===== config.mk =====
export PLATFORM = asap7
export DESIGN_NAME = ps2_receiver
export DESIGN_NICKNAME = d
export VERILOG_FILES = /design/src/rtl/ps2_receiver.sv
export SDC_FILE = /design/constraint.sdc
export NUM_CORES = 1
export LEC_CHECK = 0
export ABC_CLOCK_PERIOD_IN_PS = 303
export BUFFER_PORTS_ARGS = -buffer_cell BUFx4_ASAP7_75t_R
export CORE_MARGIN = 3
export CORE_UTILIZATION = 25
export CORNER = BC
export CTS_BUF_LIST = BUFx4_ASAP7_75t_R BUFx8_ASAP7_75t_R
export DETAILED_ROUTE_END_ITERATION = 10
export GPL_ROUTABILITY_DRIVEN = 0
export GPL_TIMING_DRIVEN = 0
export PLACE_DENSITY = 0.55
export SYNTH_ARGS = -nofsm -noshare
export SYNTH_HDL_FRONTEND = slang
export SYNTH_SLANG_ARGS = --single-unit

===== constraint.sdc =====
# times in ps, capacitances in fF
create_clock -name clock -period 303 [get_ports clock]
set_input_delay 45.45 -clock clock [delete_from_list [all_inputs] [get_ports clock]]
set_output_delay 45.45 -clock clock [all_outputs]
set_load 0.5 [all_outputs]

===== src/rtl/ps2_receiver.sv =====
// Receive-only PS/2 port: synchronises and glitch-filters the pins, decodes
// 11-bit frames and buffers good bytes in a show-ahead FIFO with sticky errors.
module ps2_receiver #(
  parameter int          FIFO_DEPTH = 8,
  parameter logic [15:0] TIMEOUT    = 16'd40000
) (
  input  logic       clock,
  input  logic       reset,
  input  logic       ps2_clock_in,
  input  logic       ps2_data_in,
  input  logic       read_strobe,
  input  logic       flush,
  input  logic       status_clear,
  output logic [7:0] rx_data,
  output logic       rx_valid,
  output logic       parity_error,
  output logic       framing_error,
  output logic       overflow,
  output logic       irq
);

  localparam int              AW         = $clog2(FIFO_DEPTH);
  localparam logic [AW:0]     LP_FULL    = (AW+1)'(FIFO_DEPTH);
  localparam logic [AW:0]     LP_CNT_ONE = (AW+1)'(1);
  localparam logic [AW-1:0]   LP_PTR_ONE = AW'(1);

  localparam logic [1:0] S_IDLE   = 2'd0;
  localparam logic [1:0] S_DATA   = 2'd1;
  localparam logic [1:0] S_PARITY = 2'd2;
  localparam logic [1:0] S_STOP   = 2'd3;

  logic r_clk_s1, r_clk_s2, r_dat_s1, r_dat_s2;

  // NOTE: sequential state uses non-blocking assignments so every flop samples pre-edge values.
  always_ff @(posedge clock or posedge reset) begin
    if (reset) begin
      r_clk_s1 <= 1'b1;
      r_clk_s2 <= 1'b1;
      r_dat_s1 <= 1'b1;
      r_dat_s2 <= 1'b1;
    end else begin
      r_clk_s1 <= ps2_clock_in;
      r_clk_s2 <= r_clk_s1;
      r_dat_s1 <= ps2_data_in;
      r_dat_s2 <= r_dat_s1;
    end
  end

  // Filtered clock flips on the 4th consecutive sample that disagrees with it.
  logic [1:0] r_filt_cnt;
  logic       r_filt_clk;
  logic       w_filt_flip, w_sample;

  assign w_filt_flip = (r_clk_s2 != r_filt_clk) && (r_filt_cnt == 2'd3);
  assign w_sample    = w_filt_flip && r_filt_clk;

  always_ff @(posedge clock or posedge reset) begin
    if (reset) begin
      r_filt_cnt <= 2'd0;
      r_filt_clk <= 1'b1;
    end else if (r_clk_s2 == r_filt_clk) begin
      r_filt_cnt <= 2'd0;
    end else if (w_filt_flip) begin
      r_filt_cnt <= 2'd0;
      r_filt_clk <= r_clk_s2;
    end else begin
      r_filt_cnt <= r_filt_cnt + 2'd1;
    end
  end

  logic [1:0]  r_state;
  logic [2:0]  r_bit_cnt;
  logic [7:0]  r_shift;
  logic        r_parity;
  logic [15:0] r_to_cnt;
  logic        w_timeout, w_stop_evt, w_par_ok, w_push, w_set_perr, w_set_ferr;

  assign w_timeout  = (r_state != S_IDLE) && (r_to_cnt == TIMEOUT) && !w_sample;
  assign w_stop_evt = w_sample && (r_state == S_STOP);
  assign w_par_ok   = ^{r_shift, r_parity};
  assign w_push     = w_stop_evt && w_par_ok && r_dat_s2;
  assign w_set_perr = w_stop_evt && !w_par_ok;
  assign w_set_ferr = w_timeout || (w_stop_evt && w_par_ok && !r_dat_s2);

  always_ff @(posedge clock or posedge reset) begin
    if (reset) begin
      r_state   <= S_IDLE;
      r_bit_cnt <= 3'd0;
      r_shift   <= 8'h00;
      r_parity  <= 1'b0;
      r_to_cnt  <= 16'd0;
    end else begin
      if (r_state == S_IDLE || w_sample || w_timeout) r_to_cnt <= 16'd0;
      else                                            r_to_cnt <= r_to_cnt + 16'd1;

      if (w_timeout) begin
        r_state <= S_IDLE;
      end else if (w_sample) begin
        case (r_state)
          S_IDLE: begin
            if (!r_dat_s2) begin
              r_state   <= S_DATA;
              r_bit_cnt <= 3'd0;
            end
          end
          S_DATA: begin
            r_shift[r_bit_cnt] <= r_dat_s2;
            r_bit_cnt          <= r_bit_cnt + 3'd1;
            if (r_bit_cnt == 3'd7) r_state <= S_PARITY;
          end
          S_PARITY: begin
            r_parity <= r_dat_s2;
            r_state  <= S_STOP;
          end
          default: r_state <= S_IDLE;
        endcase
      end
    end
  end

  logic [7:0]    r_mem [FIFO_DEPTH];
  logic [AW-1:0] r_wr_ptr, r_rd_ptr;
  logic [AW:0]   r_count;
  logic          w_pop, w_full, w_wr, w_set_ovf;

  assign w_pop     = read_strobe && (r_count != '0);
  assign w_full    = (r_count == LP_FULL);
  assign w_wr      = w_push && (!w_full || w_pop) && !flush;
  assign w_set_ovf = w_push && w_full && !w_pop && !flush;

  // NOTE: the storage array has no reset; an entry is only visible once counted.
  always_ff @(posedge clock) begin
    if (w_wr) r_mem[r_wr_ptr] <= r_shift;
  end

  always_ff @(posedge clock or posedge reset) begin
    if (reset) begin
      r_wr_ptr <= '0;
      r_rd_ptr <= '0;
      r_count  <= '0;
    end else if (flush) begin
      r_wr_ptr <= '0;
      r_rd_ptr <= '0;
      r_count  <= '0;
    end else begin
      if (w_wr)  r_wr_ptr <= r_wr_ptr + LP_PTR_ONE;
      if (w_pop) r_rd_ptr <= r_rd_ptr + LP_PTR_ONE;
      case ({w_wr, w_pop})
        2'b10:   r_count <= r_count + LP_CNT_ONE;
        2'b01:   r_count <= r_count - LP_CNT_ONE;
        default: r_count <= r_count;
      endcase
    end
  end

  // A flag raised in the same cycle as status_clear stays set.
  always_ff @(posedge clock or posedge reset) begin
    if (reset) begin
      parity_error  <= 1'b0;
      framing_error <= 1'b0;
      overflow      <= 1'b0;
    end else begin
      parity_error  <= w_set_perr | (parity_error  & ~status_clear);
      framing_error <= w_set_ferr | (framing_error & ~status_clear);
      overflow      <= w_set_ovf  | (overflow      & ~status_clear);
    end
  end

  assign rx_valid = (r_count != '0);
  assign rx_data  = rx_valid ? r_mem[r_rd_ptr] : 8'h00;
  assign irq      = rx_valid;

endmodule


==> impl_metrics.yaml, run 1 <==
run_status:
  status: "complete, no violations"
final_layout:
  final_cell_count_no_fill: 883
  num_antenna_cells: 0
  areaGrowthSynthToFinish_pct: 16.5
  drive_gt1_share_pct: 34.8
  num-fill-cells: 1536
  final_cell_area_um2: 100
  fin_nets: 744
setup_path:
  crit_fanout: 10
  endpoint_kind: "output port"
  cp_data_arrival_time_ps: 248
  worstPathRequired_ps: 258
  start_kind: "register"
  critPathKind: "reg -> out"
route:
  drtIter0Drc: 154
  drt_pass1_iterations: 4
  remaining_drc_errors: 0
  drt-total-wl_um: 1780
  route.m4.wl_um: 123
  m3WireLength_um: 830
  routedWlPerCell_um: 2.02
  drt-vias-per-instance: 6.53
  wl_m2_um: 808
  vias: 5767
  ant_nets: 0
logic_synthesis:
  synth-adder-area-share_pct: 0.238
  synth.top_cell.area_share_pct: 22.1
  synth_compound_area_share_pct: 19.0
  synth_top_area_cell: "DFFASRHQNx1"
  synth_comb_area_leader: "simple AND/OR/NAND/NOR gates"
  ys_types: 32
  syn-cell-area_um2: 85.8
  synth_xor_area_share_pct: 3.60
  ys.warnings.count: 1
  yosysSeqAreaShare_pct: 43.8
  yosysMostFrequentCell: "AND2x2"
  netlist_top_cells_count: "AND2x2, AOI21x1, DFFHQNx1, INVx1, NAND2x1"
  postSynth.asyncResetShare_pct: 43.9
  post_synth.cell_area_avg_um2: 0.136
  yosys.area_share.simple_pct: 26.1
  synth-seq-cells: 114
  syn_inst: 631
  ys.flop_type: "DFFHQNx1"
  synth.area.top_cells: "DFFASRHQNx1, DFFHQNx1, AOI21x1"
sta:
  hold_viol: 0
  max_clock_freq_mhz: 3410
  finalCritPeriodShare_pct: 96.9
  finalClockSkew_ps: 3.52
  setup_viol: 0
  slew_violations: 0
  whs_ps: 8.49
  finalCriticalPeriod_ps: 294
  worst_slew_pin_slew_ps: 78.2
  rsz0062_at_grt: "no"
  relSlewSlack_pct: 75.6
global_route:
  grt_pass1_vias: 5146
  grt_pass1_wl_um: 2770
  grt_max_degree: 17
  grtUsageTotal_pct: 3.60
  overflow: 0
clocking:
  clk_pin_slew_ps: 11
  cts_tree: "built"
  clk_latency_ps: 58
  cts_buffers: 17
  clkSinkCount: 114
  htreeDepth: 4
  clock-root-buffer: "BUFx4"
  clockBufferDepth: 2
floorplanning:
  core_area_um2: 334
  die_area_um2: 601
  io_pins: 20
  die_w_um: 24.5
  die_height_um: 24.5
  start_util_pct: 25.7
  rows: 67
flow_run:
  maxCapViolCount: 0
worst_hold_path:
  hp-class: "in -> async"
placement:
  dp_hpwl_um: 1270
  placed_area_um2: 94.3
  dp_cells: 835
  port_buffers: 18
power_and_ir_drop:
  vdd.ir_drop.worst_mv: 3.73
  seq_power_share_pct: 38.1
  powerDensity_nw_per_um2: 13800
  p_leak_nw: 64.3
  clkPwrFrac_pct: 39.5
  combPwrFrac_pct: 22.4
  intPower_uw: 964
  p_sw_uw: 411
  switching_share_pct: 29.9
==> metal layers <==
metal / vias up / part of all wire [%] / track usage (%)
M1: 2277 / - / -
M2: 3263 / 45 / 8.59
M3: 206 / 47 / 6.65
M4: 21 / 6.9 / 1.60
M5: 0 / 1.0 / 0.700
M6: 0 / 0 / 0
M7: - / 0 / 0
==> power groups by stage <==
stage	clock, mW	sequential [mW]	combinational, mW
global route	0.573	0.525	0.324
floorplan	0	0.537	0.233
global placement	0	0.539	0.303
detailed placement	0	0.539	0.307
CTS	0.552	0.525	0.310
finish	0.544	0.524	0.307
==> stage by stage <==
| stage | TNS, ps | utilization, % | setup slack, ps | total power [mW] |
|---|---|---|---|---|
| 4_1_cts | 0 | 29.5 | 0.0571 | 1.39 |
| 6_report | 0 | 29.9 | 9.47 | 1.38 |
| 3_5_place_dp | -13.8 | 28.2 | -13.8 | 0.846 |
| 3_3_place_gp | -11.2 | 28.0 | -11.2 | 0.842 |
| 5_1_grt | 0 | 29.9 | 0.606 | 1.42 |
| 2_1_floorplan | 0 | - | 5.71 | 0.770 |
==> state kept, by name, summed over array words and instances, names as in the netlist <==
signal	count
r_dat_s2	1
r_state	2
r_filt_cnt	2
overflow	1
r_bit_cnt	3
r_parity	1
r_clk_s1	1
r_to_cnt	16
framing_error	1
r_count	4
r_mem	64
r_shift	8
r_filt_clk	1
r_dat_s1	1
parity_error	1
r_clk_s2	1
r_rd_ptr	3
r_wr_ptr	3
==> cells in the final DEF (no fill, tap or decap), drive strengths merged <==
cell type and count:
OR3 33, OR4 11, XOR2 8, BUF 102
NAND2 55, NAND3 1, OA211 34, FA 1
NOR2 10, AO21 9, AND4 11, AND2 80
OAI22 2, AND5 3, INV 73, AO221 1
DFFASRHQN 50, AO32 3, DFFHQN 64, XNOR2 11
OR5 8, TIEHI 50, OA21 16, OR2 7
OAI21 7, AND3 28, AOI211 1, AOI21 70
==> cells by family (layout without fill, tap and decap cells) <==
family          count (synthesis)  after routing
fa+ha+maj                       1              1
compound gates                143            143
buf+inv                       106            175
other cells                     1             50
xor+xnor                       19             19
flops                         114            114
simple gates                  247            247
==> path summary, 6_finish.rpt <==
path	cells past startpoint	to	slack, ps	from
min	2	r_filt_cnt[0]$_DFF_PP0_	8	reset
max reg2reg	12	r_count[2]$_DFFE_PP0P_	13	r_shift[5]$_DFFE_PP0P_
max in group asynchronous	4	r_dat_s2$_DFF_PP1_	212	reset
max	6	rx_data[4]	9	r_rd_ptr[0]$_DFFE_PP0P_
min in group clock	3	overflow$_DFF_PP0_	11	status_clear
min reg2reg	1	r_clk_s2$_DFF_PP1_	29	r_clk_s1$_DFF_PP1_
==> layout make-up <==
| type | count | area, um2 | area share (%) |
|---|---|---|---|
| tap | 134 | 3.91 | 3.91 |
| timing repair buffer | 38 | 3.86 | 3.87 |
| inverter | 64 | 2.80 | 2.80 |
| multi-input combinational | 410 | 42.1 | 42.1 |
| sequential | 114 | 37.6 | 37.6 |
| clock buffer | 23 | 3.66 | 3.66 |
| buffer | 41 | 3.34 | 3.34 |
| tie | 50 | 2.19 | 2.19 |
| clock inverter | 9 | 0.525 | 0.525 |
==> critical path: stages, from the launching register on <==
cell         delay (ps)
DFFASRHQNx1          47
BUFx2                30
BUFx2                29
OA211x2              26
OR3x1                24
AND3x1               14
BUFx4                18
==> what timing repair did <==
item	in CTS	in global routing
endpoints found under the setup margin	1	9
hold buffers	3	2
pin swaps	0	1
gates resized for setup	2	6
setup buffers	0	12
hold endpoints to repair	3	2
(Power assumes the default switching activity.)
==> run 2: changes to the inputs <==
--- a/config.mk
+++ b/config.mk
@@ -7,6 +7,8 @@
 export LEC_CHECK = 0
 export ABC_CLOCK_PERIOD_IN_PS = 303
 export BUFFER_PORTS_ARGS = -buffer_cell BUFx4_ASAP7_75t_R
+export CELL_PAD_IN_SITES_DETAIL_PLACEMENT = 1
+export CELL_PAD_IN_SITES_GLOBAL_PLACEMENT = 2
 export CORE_MARGIN = 3
 export CORE_UTILIZATION = 25
 export CORNER = BC
@@ -14,7 +16,7 @@
 export DETAILED_ROUTE_END_ITERATION = 10
 export GPL_ROUTABILITY_DRIVEN = 0
 export GPL_TIMING_DRIVEN = 0
-export PLACE_DENSITY = 0.55
+export PLACE_DENSITY = 0.68
 export SYNTH_ARGS = -nofsm -noshare
 export SYNTH_HDL_FRONTEND = slang
 export SYNTH_SLANG_ARGS = --single-unit
==> impl_metrics.yaml, run 2 (synthesis results as in run 1) <==
final_layout:
  final_cell_count_no_fill: 877
  final_cell_mix: "AND2x2, AOI21x1, INVx1"
  num_antenna_cells: 0
  final_common_cell: "AND2x2"
  reg_top3: "r_mem x64, r_to_cnt x16, r_shift x8"
  areaGrowthSynthToFinish_pct: 15.9
  final_core_util_pct: 29.8
  largest-register: "r_mem"
  fin_nets: 738
  drive_gt1_share_pct: 34.5
  largest_reg_flops: 64
  final_cell_area_um2: 99.4
clocking:
  cts_tree: "built"
  clk_latency_ps: 60
  cts_buffers: 17
  htreeDepth: 4
  clkSinkCount: 114
  clk_pin_slew_ps: 12
  clock-root-buffer: "BUFx4"
  clockBufferDepth: 2
placement:
  post-place-ws_ps: -12.9
  dp_cells: 834
  port_buffers: 18
  placed_area_um2: 94.1
  dp_hpwl_um: 1330
route:
  vias: 5673
  drt_pass1_iterations: 4
  remaining_drc_errors: 0
  wl_m2_um: 867
  m3WireLength_um: 869
  drtIter0Drc: 120
  ant_nets: 0
  routedWlPerCell_um: 2.13
  drt-vias-per-instance: 6.47
  drt-total-wl_um: 1870
  route.m4.wl_um: 112
power_and_ir_drop:
  power.total_mw: 1.39
  clkPwrFrac_pct: 39.9
  seq_power_share_pct: 37.8
  intPower_uw: 972
  powerDensity_nw_per_um2: 14000
  switching_share_pct: 30.0
  p_sw_uw: 417
  p_leak_nw: 63.1
  vdd.ir_drop.worst_mv: 3.77
  combPwrFrac_pct: 22.3
floorplanning:
  die_w_um: 24.5
  io_pins: 20
  die_height_um: 24.5
  rows: 67
  start_util_pct: 25.7
  die_area_um2: 601
  core_area_um2: 334
setup_path:
  start_kind: "register"
  cp_data_arrival_time_ps: 337
  worstPathRequired_ps: 347
  crit_fanout: 10
  critPathKind: "reg -> reg"
  endpoint_kind: "register"
global_route:
  grt_pass1_vias: 5312
  grtUsageTotal_pct: 3.78
  grt_pass1_wl_um: 2910
  overflow: 0
  grt_max_degree: 22
sta:
  rsz0062_at_grt: "no"
  relSlewSlack_pct: 59.8
  whs_ps: 9.70
  setup_viol: 0
  finalClockSkew_ps: 6.33
  finalCritPeriodShare_pct: 96.5
  max_clock_freq_mhz: 3420
  hold_viol: 0
  finalSetupTns_ps: 0
  slew_violations: 0
  finalWorstSetupSlack_ps: 10.7
  finalCriticalPeriod_ps: 292
  worst_slew_pin_slew_ps: 129
flow_run:
  maxCapViolCount: 0
worst_hold_path:
  hp-class: "in -> reg"
run_status:
  status: "complete, no violations"
-- run 2: cell types whose count changed in the layout (fill, tap and decap cells not counted), sizes merged --
cell  previous run  this run
BUF            102        96
-- run 2: what timing repair did --
action	CTS	global route
endpoints found under the setup margin	9	8
hold buffers	5	0
endpoints found under the hold margin	3	0
resized for setup	3	2
setup buffers	2	5
pin swaps	0	1
-- run 2: final cells by class --
class | instances | area [um2]
sequential | 114 | 37.6
inverter | 64 | 2.80
buffer | 41 | 3.28
tie | 50 | 2.19
clock buffer | 23 | 3.73
tap | 134 | 3.91
fill | 1781 | 235
clock inverter | 9 | 0.554
timing repair buffer | 32 | 3.28
multi-input combinational | 410 | 42.1
-- run 2: power by group through the flow --
stage	clock [mW]	sequential, mW	combinational, mW
after floorplan	0	0.537	0.233
after global placement	0	0.539	0.307
after detailed placement	0	0.540	0.310
after CTS	0.566	0.525	0.313
after global routing	0.585	0.526	0.327
final	0.555	0.525	0.310
-- run 2: path summary, 6_finish.rpt --
path / from / end / slack (ps) / cells after the start
worst max-delay path: r_shift[7]$_DFFE_PP0P_ / r_count[2]$_DFFE_PP0P_ / 11 / 12
worst min-delay path: status_clear / overflow$_DFF_PP0_ / 10 / 3
worst max register to register: r_shift[7]$_DFFE_PP0P_ / r_count[2]$_DFFE_PP0P_ / 11 / 12
worst min register to register: r_dat_s1$_DFF_PP1_ / r_dat_s2$_DFF_PP1_ / 32 / 1
max in group asynchronous: reset / r_filt_clk$_DFFE_PP1P_ / 207 / 3
min in group asynchronous: reset / r_count[2]$_DFFE_PP0P_ / 20 / 2
-- run 2: per-layer routing --
layer	GRT usage (%)	part of all wire (%)	up-vias
M1	-	-	2265
M7	0	0	-
M3	7.13	47	162
M6	0	0	0
M2	9.11	46	3228
M4	1.44	6.0	18
M5	0.661	0.86	0
-- run 2: worst max-delay path, stage by stage, from the launching register on --
cell and delay, ps:
DFFASRHQNx1 41, BUFx4f 24, XNOR2x2 30, XNOR2x1 17, XNOR2x1 19, XNOR2x2 26
AND2x4 19, NOR2x1 12, FAx1 22, INVx1 14, OR4x1 29, AOI21x1 10
OR4x1 13
